**src/rtl/seq_shift_add_multiplier.sv**
```systemverilog
// Iterative unsigned shift-add multiplier, WIDTH x WIDTH -> 2*WIDTH, valid/ready on both sides.
// Optional macro SEQ_MUL_EARLY_EXIT_EN: finish as soon as the remaining multiplier bits are zero.
module seq_shift_add_multiplier #(
    parameter int unsigned WIDTH = 32
) (
    input  logic                 clk,
    input  logic                 rst,
    input  logic                 in_valid,
    output logic                 in_ready,
    input  logic [WIDTH-1:0]     a,
    input  logic [WIDTH-1:0]     b,
    output logic                 out_valid,
    input  logic                 out_ready,
    output logic [2*WIDTH-1:0]   product
);

    localparam int unsigned CW = $clog2(WIDTH) + 1;
    localparam logic [CW-1:0] LAST = CW'(WIDTH - 1);

    typedef enum logic [1:0] {IDLE, RUN, DONE} state_t;

    state_t               r_state;
    state_t               w_next;
    logic [WIDTH-1:0]     r_m;
    logic [2*WIDTH:0]     r_p;
    logic [CW-1:0]        r_count;
    logic [2*WIDTH-1:0]   r_product;

    logic [WIDTH:0]       w_sum;
    logic [2*WIDTH:0]     w_shift;
    logic [2*WIDTH:0]     w_final;
    logic                 w_last;
    logic                 w_unused;

    // The carry-out of the add lands in the top bit and is shifted back into the high half.
    assign w_sum   = r_p[0] ? ({1'b0, r_p[2*WIDTH-1:WIDTH]} + {1'b0, r_m})
                            : {1'b0, r_p[2*WIDTH-1:WIDTH]};
    assign w_shift = {w_sum, r_p[WIDTH-1:0]} >> 1;

`ifdef SEQ_MUL_EARLY_EXIT_EN
    logic [WIDTH-1:0] w_rem_mask;
    // After step 'count' the low WIDTH-1-count bits are the not-yet-consumed multiplier bits.
    assign w_rem_mask = {WIDTH{1'b1}} >> (r_count + 1'b1);
    assign w_last     = (r_count == LAST) || ((w_shift[WIDTH-1:0] & w_rem_mask) == '0);
    assign w_final    = w_shift >> (LAST - r_count);
`else
    assign w_last  = (r_count == LAST);
    assign w_final = w_shift;
`endif

    assign w_unused  = ^{r_p[2*WIDTH], w_final[2*WIDTH]};
    assign in_ready  = (r_state == IDLE);
    assign out_valid = (r_state == DONE);
    assign product   = r_product;

    always_comb begin
        w_next = r_state;
        case (r_state)
            IDLE:    if (in_valid) w_next = RUN;
            RUN:     if (w_last) w_next = DONE;
            DONE:    if (out_ready) w_next = IDLE;
            default: w_next = IDLE;
        endcase
    end

    always_ff @(posedge clk) begin
        if (rst) begin
            r_state   <= IDLE;
            r_m       <= '0;
            r_p       <= '0;
            r_count   <= '0;
            r_product <= '0;
        end else begin
            r_state <= w_next;
            case (r_state)
                IDLE: begin
                    if (in_valid) begin
                        r_m     <= a;
                        r_p     <= {1'b0, {WIDTH{1'b0}}, b};
                        r_count <= '0;
                    end
                end
                RUN: begin
                    r_p     <= w_final;
                    r_count <= r_count + 1'b1;
                    if (w_last) r_product <= w_final[2*WIDTH-1:0];
                end
                default: ;
            endcase
        end
    end

endmodule

```
**config.mk**
```make
export PLATFORM = asap7
export DESIGN_NAME = seq_shift_add_multiplier
export DESIGN_NICKNAME = d
export VERILOG_FILES = /design/src/rtl/seq_shift_add_multiplier.sv
export SDC_FILE = /design/constraint.sdc
export NUM_CORES = 1
export LEC_CHECK = 0
export ABC_CLOCK_PERIOD_IN_PS = 1845
export BUFFER_PORTS_ARGS = -buffer_cell BUFx4_ASAP7_75t_R
export CAP_MARGIN = 10
export CORE_ASPECT_RATIO = 1.25
export CORE_UTILIZATION = 25
export CORNER = WC
export DETAILED_ROUTE_END_ITERATION = 6
export SKIP_LAST_GASP = 1
export SLEW_MARGIN = 20
export SYNTH_ARGS = -nofsm -noshare
export SYNTH_HDL_FRONTEND = slang
export SYNTH_SLANG_ARGS = --single-unit
```
**constraint.sdc**
```tcl
# times in ps, capacitances in fF
create_clock -name clk -period 1845 [get_ports clk]
set_clock_uncertainty 20 [all_clocks]
set_input_delay 92.25 -clock clk [delete_from_list [all_inputs] [get_ports clk]]
set_output_delay 92.25 -clock clk [all_outputs]
set_load 2 [all_outputs]
```
Word-level counts from Yosys, hierarchy flattened
Index checks and enable logic that the tools add are counted.
- register bits: 168
- input bits: 68
- logic and storage cells: 28
- reductions and logical operators: 6
- eq/ne operators: 6
- mux-type cells: 9
- add/subtract/negate cells: 2
- operators with widths (kind ; number):
    $pmux W64 S2 ; 1
    $mux W64 ; 1
    $add A32 B32 Y33 ; 1
    $mux W33 ; 1
    $pmux W6 S2 ; 1
    $add A6 B1 Y6 const B ; 1
    $eq A6 B5 Y1 const B ; 1
    $mux W2 ; 3
    $mux W6 ; 1
    $pmux W2 S3 ; 1
    $reduce_and A2 Y1 ; 3
    $ne A2 B2 Y1 const B ; 2
    $reduce_and A3 Y1 ; 1
    $eq A2 B1 Y1 const B ; 1
    $eq A2 B2 Y1 const B ; 1
    $logic_not A2 Y1 ; 1
    $ne A2 B1 Y1 const B ; 1
    $reduce_bool A2 Y1 ; 1

Longest topological paths before layout
Gate-level depths: netlist (run 1).
- depth in word-level cells: 3
- depth in mapped cells: 12
- depth with buffers taken out: 11

Worst setup path before layout (run 1)
OpenSTA, ideal clock, no wires.
- kind: reg-to-reg
- from: register r_p[33]
- to: register r_product[61] (netlist: product[61])
- arrival: 594.6 ps
- clock period less this slack: 642.8 ps
- slack: 1202.2 ps
- buffers on the path: 0
- cell stages (with the launch flop): 12
- cells stage by stage: DFFHQNx1 -> INVx1 -> FAx1 -> MAJx2 -> OA211x2 -> OR4x1 -> NAND2x1 -> AOI21x1 -> OA211x2 -> XOR2x2 -> AND5x1 -> OR3x1
- word-level cells in the longest chain between the ends: 2
- RTL lines (item ; RTL line ; RTL):
    start, declared ; 25 ; logic [2*WIDTH:0] r_p;
    start signal, assigned ; 79 ; r_p <= {1'b0, {WIDTH{1'b0}}, b};
    start signal, assigned ; 84 ; r_p <= w_final;
    $add A32 B32 Y33 ; 36 ; assign w_sum = r_p[0] ? ({1'b0, r_p[2*WIDTH-1:WIDTH]} + {1'b0, r_m})
    $mux W33 ; 36 ;
    end signal, assigned ; 86 ; if (w_last) r_product <= w_final[2*WIDTH-1:0];
    end, declared ; 27 ; logic [2*WIDTH-1:0] r_product;
Every way passes these cells.
A chain may end at the register's enable or synchronous reset.

Worst setup path after layout (run 1)
- from: register r_state[0]
- to: register r_product[55] (netlist: product[55])
- word-level cells in the longest chain between the ends: 2
- RTL lines (item ; RTL line ; RTL):
    start, declared ; 22 ; state_t r_state;
    start signal, assigned ; 74 ; r_state <= w_next;
    $eq A2 B1 Y1 ; 75 ; case (r_state)
    $reduce_and A2 Y1 (no source line) ; n/a ;
Every way passes these cells.

==> results by stage, run 1 <==
Outcome:
- The run finished with clean final reports.

Logic synthesis:
- When the netlist entered floorplanning its net count stood at ~1300.
- The share of flip-flops with an asynchronous set or reset after synthesis is 0%.
- Summing the areas of all xor and xnor instances in the mapped netlist gives between 7 and 8% of the synthesized area.
- The commonest register cell after synthesis is DFFHQNx1_ASAP7_75t_R.
- The synthesis-stage register bit count is ~170.
- The area share of the largest cell type after synthesis is 31.4%.
- The average instance in the mapped netlist occupies 0.127 µm².
- The number of library cell types mapped by synthesis is between 40 and 50.
- The synthesized-area fraction occupied by ao, oa, aoi and oai cells is between 20% and 30%.
- After synthesis, the largest family of logic cells by area is compound AO/OA/AOI/OAI gates.
- The synthesized netlist occupies a cell area of 156 µm².
- The cell count after synthesis is about 1200.
- The number of warnings reported in the yosys synthesis log is 1.
- Summing the areas of all fa, ha and maj instances in the mapped netlist gives approximately 2.5% of the synthesized area.
- The share of the Yosys chip area taken by registers is 31.4%.
- The cell taking the most area after synthesis is DFFHQNx1_ASAP7_75t_R.
- After synthesis, the cell types taking the most area are DFFHQNx1_ASAP7_75t_R 31%, OA211x2_ASAP7_75t_R 8.9%, NAND2x1_ASAP7_75t_R 8.5%.
- After Yosys synthesis, and, or, nand and nor cells account for between 20% and 30% of the synthesized area.

Timing:
- The tightest hold path in the finished design has a slack of approximately 14 ps.
- The final-report hold violation count came to 0.
- The final critical path takes up about two fifths of the cycle.
- The highest achievable clock rate is about 1300 MHz.
- The worst relative slew slack is approximately 24%.
- The count of pins over their slew limit came to 0.
- The pin slew with the least headroom to its limit is 242 ps.
- The aggregate negative setup slack is 0 ps.
- Setup repair after global routing left no endpoint under its margin.
- The number of endpoints failing setup at the final stage is 0.
- The shortest clock period the worst path allows after layout is about 740 ps.

Power and ir drop:
- Power spread over the standard cell area amounts to roughly 1300 nW/µm².
- The internal power of the cells totals around 170 µW.
- The share of total power in the clock network is between 40 and 50%.
- The net switching power is around 60 µW.
- The total power of the final layout is approximately 230 µW.
- For this design the static power due to leakage is 2.30 µW.
- Registers are responsible for 41.6% of the overall power.
- The switching share of power is about a quarter.
- The power share of the combinational group is 13.1%.
- VDD sags by at most a little over 0.6 mV.

Setup path:
- Data on the critical path arrives at its endpoint at ~820 ps.
- In this run the critical register-to-register path is captured at product[55].
- The category of the worst setup path launch point is a register.
- The worst setup path is captured at a register.
- The count of cells along the worst register-to-register path is 6.
- The required time of the critical path is 1916 ps.
- In this run the register-to-register setup slack is 1100 ps.
- The worst setup path is of the register to register kind.
- In this run the critical register-to-register path is launched from r_state[0].
- Of all nets on the critical path, the largest fanout is 92.

Detailed routing:
- The total detailed-routing wirelength is ~3600 µm.
- The violation count after the first detailed-routing iteration is around 230.
- Summing over every cut layer, the via total after detailed routing is approximately 10000.
- Dividing the detail-routed via count by the number of cells gives approximately 7.3.
- The detailed-route wire length per cell is 2.47 µm.
- The remaining antenna violation count after routing is 0.
- The DRC violation count after routing is 0.
- The number of search-and-repair iterations in the first detailed-routing pass is 4.

Floorplanning:
- The die outline width is around 24 µm.
- The floorplan die area is 728 µm².
- The core outline area is roughly 620 µm².
- The die boundary height is between 20 and 30 µm.
- The top-level I/O count is between 100 and 150.
- The number of rows in the core area is 103.
- The initial utilization of the core area, before any placement, comes to about a quarter.

Min path:
- Counting instances, the worst hold path has a depth of 2.
- The type of the most critical hold path is primary input to register.
- For hold timing, the worst endpoint is r_m[15].
- The worst hold path startpoint is a[15].

Placement:
- Routability-driven placement finished with a final weighted congestion of around 0.55.
- The cell count after placement is 1412.
- In this run the tool buffered the top-level ports with approximately 130 buffer cells.
- The half-perimeter wire length of the detailed placement result is around 2700 µm.

Cells and area:
- The sequential standard cell area is 49.0 µm².
- The count of filler cells inserted in the layout is 2698.
- Relative to the synthesized area, the layout overhead comes to 10.8%.
- The proportion of layout cells with a drive suffix above 1 is between 40% and 50%.
- The final net count is approximately 1300.
- Once layout is complete, the cells apart from fillers number about 1400.
- The multi-input combinational cell area is between 80 and 90 µm².
- The commonest non-fill, non-tap cell in the layout is DFFHQNx1_ASAP7_75t_R.
- In the layout the commonest cells are 167 x DFFHQNx1_ASAP7_75t_R, 152 x NAND2x1_ASAP7_75t_R, 133 x BUFx4_ASAP7_75t_R.
- The diode insertion count for antenna repair is 0.

Global routing:
- The number of global-route vias before repair was between 9000 and 10000.
- Entering global routing, the biggest net connects between 90 and 100 pins.
- The first global-routing pass estimated approximately 5400 µm of wire.
- After global routing the overflow that remains totals 0.
- In the global route stage, overall resource usage came out at 5.97%.

Clock network:
- Hold repair after CTS inserted 0 buffers.
- The clock latency on the worst-skew pair is 119 ps.
- The CTS tree is done.
- The depth of the CTS H-tree is 4.
- The cell sitting at the root of the clock tree is a BUFx8_ASAP7_75t_R.
- For this design, the sink count on the clock tree is 168.
- Gates resized during post-CTS repair numbered 0.
- The clock-pin slew on the worst setup and hold paths is ~24 ps.
- The CTS buffer count is 17.
- The maximum root-to-sink buffer count is 2.
- The buffer count from post-CTS setup fixing is 0.

Run:
- The tool flagged a number of max-cap violations equal to 0.
## state kept, by name, summed over array words and instances, names as in the netlist
| signal | flops |
|---|---|
| product | 64 |
| r_p | 64 |
| r_m | 32 |
| r_count | 6 |
| r_state | 2 |
## routing by layer
layer  part of all wire [%]  routed length (µm)  global-route usage, %  up-vias
M7                        0                   0                      0        -
M6                        0                   0                      0        0
M5                      4.3                 154                   2.27        0
M4                      6.5                 232                   1.72       93
M3                       50                1780                   12.4      454
M2                       39                1410                   12.7     5802
M1                        -                   -                      -     4140
## area by class of cell
cell class | count | area share [%]
Clock buffer | 21 | 3.74
Clock inverter | 11 | 1.15
Inverter | 105 | 2.69
Multi-Input combinational cell | 789 | 52.1
Sequential cell | 168 | 28.4
Tap cell | 206 | 3.48
Timing Repair Buffer | 144 | 8.44
## cell usage after synthesis (24+ instances only)
cell,count
OAI22x1_ASAP7_75t_R,24
AO21x1_ASAP7_75t_R,30
NOR2x1_ASAP7_75t_R,45
OR2x2_ASAP7_75t_R,35
NAND2x1_ASAP7_75t_R,152
AND2x2_ASAP7_75t_R,41
OR3x1_ASAP7_75t_R,36
INVx1_ASAP7_75t_R,105
OA21x2_ASAP7_75t_R,40
XNOR2x2_ASAP7_75t_R,27
DFFHQNx1_ASAP7_75t_R,168
OA211x2_ASAP7_75t_R,119
AOI211x1_ASAP7_75t_R,33
MAJx2_ASAP7_75t_R,28
BUFx2_ASAP7_75t_R,157
XOR2x2_ASAP7_75t_R,39
## worst max-delay path by stage
| stage | startpoint | endpoint | slack (ps) |
|---|---|---|---|
| floorplan | r_p[33] | product[61] | 1202 |
| global placement | r_state[0] | product[55] | 1124 |
| detailed placement | r_state[0] | product[55] | 1108 |
| CTS | r_state[0] | product[55] | 1105 |
| global route | r_state[0] | product[55] | 1077 |
| finish | r_state[0] | product[55] | 1100 |
## logic make-up (layout without fill, tap and decap cells)
logic type      Yosys count  after routing
flops                   168            168
xor+xnor                 75             75
buf+inv                 271            281
simple gates            364            364
compound gates          321            321
fa+ha+maj                29             29
## critical path, cell delays in order (launching register included)
cell	delay (ps)
DFFHQNx1_ASAP7_75t_R	97
INVx1_ASAP7_75t_R	62
AND2x2_ASAP7_75t_R	125
AND5x1_ASAP7_75t_R	160
BUFx6f_ASAP7_75t_R	109
AND5x1_ASAP7_75t_R	81
AO221x1_ASAP7_75t_R	32
## power by group through the flow
stage          sequential, µW  combinational [µW]  clock, µW
2_1_floorplan            95.6                27.6          0
6_report                 94.8                29.9        103
3_3_place_gp             97.5                30.0          0
3_5_place_dp             97.5                30.0          0
4_1_cts                  94.9                30.2        105
5_1_grt                  95.1                31.5        108
## stage by stage
| step | cell area [µm²] | util [%] | setup slack, ps |
|---|---|---|---|
| CTS | 173 | 27.8 | 1105 |
| finish | 173 | 27.8 | 1100 |
| global placement | 164 | 26.5 | 1124 |
| detailed placement | 164 | 26.5 | 1108 |
| global route | 173 | 27.8 | 1077 |
| floorplan | 156 | - | 1202 |
No activity file was read; power rests on OpenSTA's default activity.
==> run 2: changes to the inputs <==
- ABC_CLOCK_PERIOD_IN_PS: 1845 -> 680
- clock period: 1845 -> 680 ps (I/O delays scaled with it)
==> run 2 against run 1 <==
Global-route usage up 0.27 points. Worst hold slack worse by 8.5 ps. Sequential share of layout area is 2.0 points lower. Die area unchanged.
==> results by stage, run 2 (synthesis gave the netlist of run 1 again) <==
Setup path:
- The kind of critical path is register to register (unchanged).
- The endpoint arrival time on the critical path was 734 ps (was 816 ps).
- The required time of the critical path is 754 ps (was 1916 ps).
- The element type at the critical path end was a register (unchanged).
- The category of the worst setup path launch point is a register (unchanged).
- The biggest fanout along the worst timing path came to 4 (was 92).

Floorplanning:
- The top-level I/O count came to 134 (unchanged).
- The die boundary height is 29.9 µm (unchanged).
- The number of rows in the core area was 103 (unchanged).
- The core outline area is 620 µm² (unchanged).
- The starting utilization of the core area came to 25.1% (unchanged).
- The floorplan die area is 728 µm² (unchanged).
- The die outline width is 24.3 µm (unchanged).

Cells and area:
- The diode insertion count for antenna repair was 0 (unchanged).
- The commonest non-fill, non-tap cell in the layout is DFFHQNx1_ASAP7_75t_R (unchanged).
- The final net count is 1450 (was 1294).
- The area added between synthesis and finish is 19.2% (was 10.8%).
- Highest-count cells in the layout ignoring fill and taps: 167 x DFFHQNx1_ASAP7_75t_R, 158 x BUFx2_ASAP7_75t_R, 151 x NAND2x1_ASAP7_75t_R (was 167 x DFFHQNx1_ASAP7_75t_R, 152 x NAND2x1_ASAP7_75t_R, 133 x BUFx4_ASAP7_75t_R).
- The proportion of layout cells with a drive suffix above 1 is 49.1% (was 42.5%).

Detailed routing:
- The DRC violation count after routing is 0 (unchanged).
- The remaining antenna violation count after routing was 0 (unchanged).
- The number of search-and-repair iterations in the first detailed-routing pass is 4 (unchanged).
- The violation count after the first detailed-routing iteration is 251 (was 234).
- The total detailed-routing wirelength was 3710 µm (was 3570 µm).
- The detailed-route wire length per cell is 2.32 µm (was 2.47 µm).
- The total number of vias is 11200 (was 10500).
- The number of vias per cell after detailed routing is 7.00 (was 7.26).

Timing:
- The aggregate negative setup slack was 0 ps (unchanged).
- The final-report hold violation count was 0 (unchanged).
- The number of endpoints failing setup at the final stage is 0 (unchanged).
- The highest achievable clock rate was 1520 MHz (was 1340 MHz).
- The shortest clock period the worst path allows after layout was 660 ps (was 745 ps).
- RSZ-0062 raised after global routing: false (unchanged).
- The count of pins over their slew limit is 0 (unchanged).
- The worst relative slew slack was 31.3% (was 24.3%).
- The worst slack on hold paths was 5.63 ps (was 14.1 ps).
- The pin slew with the least headroom to its limit came to 220 ps (was 242 ps).
- The fraction of the cycle the final worst path needs is 97.0% (was 40.4%).

Global routing:
- The M2 routing resource usage after global routing is 13.3% (was 12.7%).
- The M4 demand-to-capacity share in global routing is 1.90% (was 1.72%).
- The number of global-route vias before repair was 10600 (was 9714).
- The overall overflow remaining after global route is 0 (unchanged).
- The largest net degree at the start of global routing came to 72 (was 93).
- The global-route usage over all layers was 6.24% (was 5.97%).
- The busiest layer in global routing is M2 (unchanged).
- The M3 capacity usage during global routing was 13.2% (was 12.4%).
- The global-route wire length before repair came to 5680 µm (was 5400 µm).

Power and ir drop:
- The internal power consumption came to 457 µW (was 166 µW).
- The net switching power is 176 µW (was 59.9 µW).
- The share of total power in the clock network is 45.2% (was 45.3%).
- The switching share of power is 27.6% (was 26.3%).
- The portion of total power attributed to sequential cells is 40.2% (was 41.6%).
- The power share of the combinational group is 14.6% (was 13.1%).
- The total power of the final layout came to 635 µW (was 228 µW).
- The power density of the placed cells is 3420 nW/µm² (was 1320 nW/µm²).
- The largest voltage drop on the vdd net is 1.70 mV (was 0.621 mV).
- The leakage power summed over all cells is 2.48 µW (was 2.30 µW).

Clock network:
- The CTS buffer count came to 17 (unchanged).
- The root buffer selected by CTS is BUFx8_ASAP7_75t_R (unchanged).
- The CTS tree is done (unchanged).
- The clock latency on the worst-skew pair is 121 ps (was 119 ps).
- The number of clock sinks is 168 (unchanged).
- The depth of the CTS H-tree is 4 (unchanged).
- The maximum root-to-sink buffer count is 2 (unchanged).
- The clock-pin slew on the worst setup and hold paths is 24 ps (about the same).

Placement:
- The half-perimeter wire length of the detailed placement result is 2760 µm (was 2690 µm).
- The global placement routability congestion is 0.540 (was 0.545).
- The port buffer count is 133 (unchanged).

Outcome:
- Run status: finished clean (unchanged).

Run:
- The max-capacitance violation count was 0 (unchanged).

Min path:
- The type of the most critical hold path is primary input to register (unchanged).
[run 2: cell count changes in the layout (fill, tap and decap cells not counted), moves of 2 or more]
cell | before | now
INVx3_ASAP7_75t_R | 3 | 1
CKINVDCx6p67_ASAP7_75t_R | 1 | 3
BUFx2_ASAP7_75t_R | 9 | 158
BUFx5_ASAP7_75t_R | 1 | 3
CKINVDCx8_ASAP7_75t_R | 1 | 4
BUFx3_ASAP7_75t_R | 0 | 4
BUFx6f_ASAP7_75t_R | 2 | 0
BUFx16f_ASAP7_75t_R | 16 | 18
[run 2: final cells by class]
| class | count | area [µm²] |
|---|---|---|
| fillers | 2748 | 435 |
| clock buffers | 19 | 6.18 |
| clock inverters | 13 | 3.40 |
| repair buffers | 300 | 26.4 |
| well taps | 206 | 6.01 |
| flip-flops and latches | 168 | 49.0 |
| inverters | 105 | 4.67 |
| multi-input cells | 789 | 90.0 |
[run 2: worst max-delay path: stages (launching register included)]
cell                  delay [ps]
DFFHQNx1_ASAP7_75t_R          85
NOR2x1_ASAP7_75t_R            33
FAx1_ASAP7_75t_R              43
MAJx2_ASAP7_75t_R             55
OA211x2_ASAP7_75t_R           57
OR4x1_ASAP7_75t_R             69
NAND2x2_ASAP7_75t_R           33
AOI21x1_ASAP7_75t_R           31
OA211x2_ASAP7_75t_R           54
XOR2x2_ASAP7_75t_R            61
AND5x1_ASAP7_75t_R            64
OR3x1_ASAP7_75t_R             27
[run 2: through the flow]
step                cells  utilization [%]  area [µm²]  worst slack (ps)
floorplan            1228                -         156              37.2
global placement     1436             26.7         166              4.18
detailed placement   1436             26.7         166             -1.15
CTS                  1597             29.8         185              2.74
global route         1600             29.9         186              3.89
finish               1600             29.9         186              20.3
[run 2: power groups by stage]
stage	sequential [µW]	clock (µW)	combinational, µW
3_3_place_gp	262	0	81.7
6_report	255	287	92.8
3_5_place_dp	263	0	81.8
4_1_cts	255	291	92.1
2_1_floorplan	259	0	72.3
5_1_grt	256	300	97.5
[run 2: routing by layer]
metal  wire, µm  vias to the layer above  part of all wire (%)
M1            -                     4453                     -
M2         1450                     6158                    39
M3         1890                      493                    51
M4          249                       97                   6.7
M5          122                        0                   3.3
M6            0                        0                     0
M7            0                        -                     0
[run 2: path summary, 6_finish.rpt]
kind,from,to,slack [ps],cells after the start
setup / recovery,r_p[32],r_p[61],20,11
hold / removal,a[17],r_m[17],6,4
setup reg to reg,r_p[32],r_p[61],20,11
hold reg to reg,product[44],product[44],57,1
[run 2: what timing repair did]
action,4_1_cts,5_1_grt
resized for setup,0,2
setup endpoints to repair,4,8
pin swaps,1,1
hold endpoints to repair,79,0
hold buffers,129,0
setup buffers,0,1
==> run 3: changes to the inputs <==
- CORE_ASPECT_RATIO: 1.25 -> 1.2
==> run 3 against run 2 <==
Clock-buffer cell count is 3 higher. Highest routed layer unchanged. Setup slack better by 4.7 ps. Register-to-register slack better by 5 ps. Non-clock buffer count is 7 lower. Critical path depth is 1 higher. Critical path type unchanged. Cell area is 1.2% lower. Wire length is 1.1% lower. Maximum frequency is 0.72% higher. Critical endpoint is now r_p[57]. Global-route usage is 0.15 points lower.
==> results by stage, run 3 (synthesis gave the netlist of run 1 again) <==
Timing:
- The number of endpoints failing setup at the final stage came to 0 (unchanged).
- The worst relative slew slack is 29.9% (was 31.3%).
- The final critical-path setup slack is 25.0 ps (was 20.3 ps).
- The pin slew with the least headroom to its limit was 224 ps (was 220 ps).
- RSZ-0062 raised after global routing: false (unchanged).
- The fraction of the cycle the final worst path needs is 96.3% (was 97.0%).
- The shortest clock period the worst path allows after layout is 655 ps (was 660 ps).
- The final-report hold violation count is 0 (unchanged).
- The highest achievable clock rate was 1530 MHz (was 1520 MHz).
- The aggregate negative setup slack was 0 ps (unchanged).
- The count of pins over their slew limit was 0 (unchanged).

Setup path:
- The delay of the slowest cell on the worst path is 85 ps (about the same).
- The cell type of the slowest stage on the worst timing path is DFFHQNx1_ASAP7_75t_R (unchanged).
- The total buffers and inverters traversed by the critical path is 1 (was 0).
- The element type at the critical path end is a register (unchanged).
- The most used cell along the critical path is OA211x2_ASAP7_75t_R (unchanged).
- The required time of the critical path was 766 ps (was 754 ps).
- Cell-by-cell trace of the critical path: NOR2x1, FAx1, MAJx2, OA211x2, OR4x1, NAND2x2, AOI21x1, BUFx2, OA21x2, XNOR2x1, OA211x2, AO221x1 (was NOR2x1, FAx1, MAJx2, OA211x2, OR4x1, NAND2x2, AOI21x1, OA211x2, XOR2x2, AND5x1, OR3x1).
- The endpoint of the most critical register-to-register path is r_p[57] (was r_p[61]).
- The category of the worst setup path launch point is a register (unchanged).
- The endpoint arrival time on the critical path is 741 ps (was 734 ps).
- The kind of cell adding the most delay to the critical path is compound AO/OA/AOI/OAI gates (was simple AND/OR/NAND/NOR gates).
- The worst-case register-to-register setup slack is 25 ps (was 20 ps).
- The biggest fanout along the worst timing path is 3 (was 4).
- The launch point of the worst reg-to-reg path is r_p[32] (unchanged).
- The kind of critical path is register to register (unchanged).
- The critical path launch point is r_p[32] (unchanged).
- The count of cells along the worst register-to-register path came to 12 (was 11).

Floorplanning:
- The starting utilization of the core area was 25.4% (was 25.1%).
- The die outline width is 24.8 µm (was 24.3 µm).
- The floorplan die area is 727 µm² (was 728 µm²).
- The die boundary height is 29.3 µm (was 29.9 µm).
- The top-level I/O count is 134 (unchanged).
- The core outline area is 614 µm² (was 620 µm²).
- The number of rows in the core area is 100 (was 103).

Clock network:
- The maximum root-to-sink buffer count is 2 (unchanged).
- The clock-pin slew on the worst setup and hold paths is 21 ps (was 24 ps).
- The CTS tree was done (unchanged).
- The CTS buffer count came to 17 (unchanged).
- The root buffer selected by CTS is BUFx8_ASAP7_75t_R (unchanged).
- The depth of the CTS H-tree is 4 (unchanged).
- The number of clock sinks is 168 (unchanged).
- The clock latency on the worst-skew pair came to 120 ps (was 121 ps).

Power and ir drop:
- The largest voltage drop on the vdd net is 1.88 mV (was 1.70 mV).
- The power density of the placed cells is 3390 nW/µm² (was 3420 nW/µm²).
- The leakage power summed over all cells is 2.46 µW (was 2.48 µW).
- The total power of the final layout came to 621 µW (was 635 µW).

Placement:
- The placement-stage worst setup slack is 1.59 ps (was -1.15 ps).
- The half-perimeter wire length of the detailed placement result is 2750 µm (was 2760 µm).
- The port buffer count is 133 (unchanged).
- The cell count after placement is 1433 (was 1436).
- The global placement routability congestion was 0.556 (was 0.540).

Cells and area:
- The commonest non-fill, non-tap cell in the layout is DFFHQNx1_ASAP7_75t_R (unchanged).
- The multi-input combinational cell area is 90.0 µm² (unchanged).
- The final instance count without filler cells is 1587 (was 1600).
- The final net count is 1443 (was 1450).
- The area added between synthesis and finish is 17.7% (was 19.2%).
- The diode insertion count for antenna repair was 0 (unchanged).
- The final standard cell utilization of the core came to 29.9% (about the same).
- The proportion of layout cells with a drive suffix above 1 is 48.8% (was 49.1%).
- The count of filler cells inserted in the layout was 2777 (was 2748).
- Highest-count cells in the layout ignoring fill and taps: 167 x DFFHQNx1_ASAP7_75t_R, 151 x NAND2x1_ASAP7_75t_R, 151 x BUFx2_ASAP7_75t_R (was 167 x DFFHQNx1_ASAP7_75t_R, 158 x BUFx2_ASAP7_75t_R, 151 x NAND2x1_ASAP7_75t_R).
- The sequential standard cell area is 49.0 µm² (unchanged).

Global routing:
- The number of global-route vias before repair is 10200 (was 10600).
- The global-route wire length before repair came to 5560 µm (was 5680 µm).
- The global-route usage over all layers came to 6.09% (was 6.24%).
- The largest net degree at the start of global routing is 72 (unchanged).
- The overall overflow remaining after global route is 0 (unchanged).

Outcome:
- Run status: finished clean (unchanged).

Min path:
- The count of cells along the worst hold path is 5 (was 4).
- The type of the most critical hold path was primary input to register (unchanged).
- The worst hold path startpoint was b[0] (was a[17]).
- The terminating pin of the worst hold path is r_p[0] (was r_m[17]).

Detailed routing:
- The number of vias per cell after detailed routing is 6.92 (was 7.00).
- The total detailed-routing wirelength is 3670 µm (was 3710 µm).
- The detailed-route wire length per cell is 2.31 µm (was 2.32 µm).
- The violation count after the first detailed-routing iteration is 270 (was 251).
- The remaining antenna violation count after routing is 0 (unchanged).
- The number of search-and-repair iterations in the first detailed-routing pass is 4 (unchanged).
- The total number of vias came to 11000 (was 11200).
- The DRC violation count after routing came to 0 (unchanged).

Run:
- The max-capacitance violation count came to 0 (unchanged).
-- run 3: changes by cell type in the layout (fill, tap and decap cells not counted), sizes merged --
cell	before	now
CKINVDC	9	4
BUF	319	315
INV	109	111
-- run 3: final cells by class --
cell class,instances,share of cell area (%)
multi-input combinational,789,49.1
sequential,168,26.7
timing repair buffer,293,13.9
clock buffer,22,3.48
tap,200,3.18
inverter,105,2.54
clock inverter,10,1.05
-- run 3: worst max-delay path by stage --
stage	to	slack (ps)	depth (start not counted)
floorplan	product[61]	37	11
detailed placement	product[61]	2	11
global placement	product[61]	8	11
global route	r_p[57]	5	12
CTS	r_p[57]	8	12
finish	r_p[57]	25	12
-- run 3: tightest hold or removal path, stage by stage --
cell and delay [ps]:
BUFx2_ASAP7_75t_R 23, BUFx4_ASAP7_75t_R 38, NAND2x1_ASAP7_75t_R 16, OA211x2_ASAP7_75t_R 35, AOI211x1_ASAP7_75t_R 14
-- run 3: stage by stage --
stage | hold WS, ps | cell area (µm²)
2_1_floorplan | 51.5 | 156
3_3_place_gp | 56.8 | 166
3_5_place_dp | 56.7 | 166
4_1_cts | 0.222 | 183
5_1_grt | 1.92 | 183
6_report | 4.67 | 183
-- run 3: what timing repair did --
| action | 4_1_cts | 5_1_grt |
|---|---|---|
| pin swaps | 0 | 1 |
| resized for setup | 1 | 1 |
| hold endpoints to repair | 67 | 0 |
| setup buffers | 0 | 1 |
| hold buffers | 121 | 0 |
| endpoints found under the setup margin | 4 | 7 |
-- run 3: where the power goes --
group,internal [µW],leakage (µW),switching [µW],total [µW]
Sequential,243,0.443,11.9,255
Combinational,45.8,1.86,43.9,91.5
Clock,165,0.158,109,274
Total,454,2.46,165,621
-- run 3: routing by layer --
layer / track usage (%) / wire length [µm] / vias to the layer above
M6: 0 / 0 / 0
M1: - / - / 4439
M4: 1.93 / 278 / 77
M7: 0 / 0 / -
M3: 12.4 / 1810 / 500
M2: 13.6 / 1480 / 5962
M5: 1.64 / 104 / 0
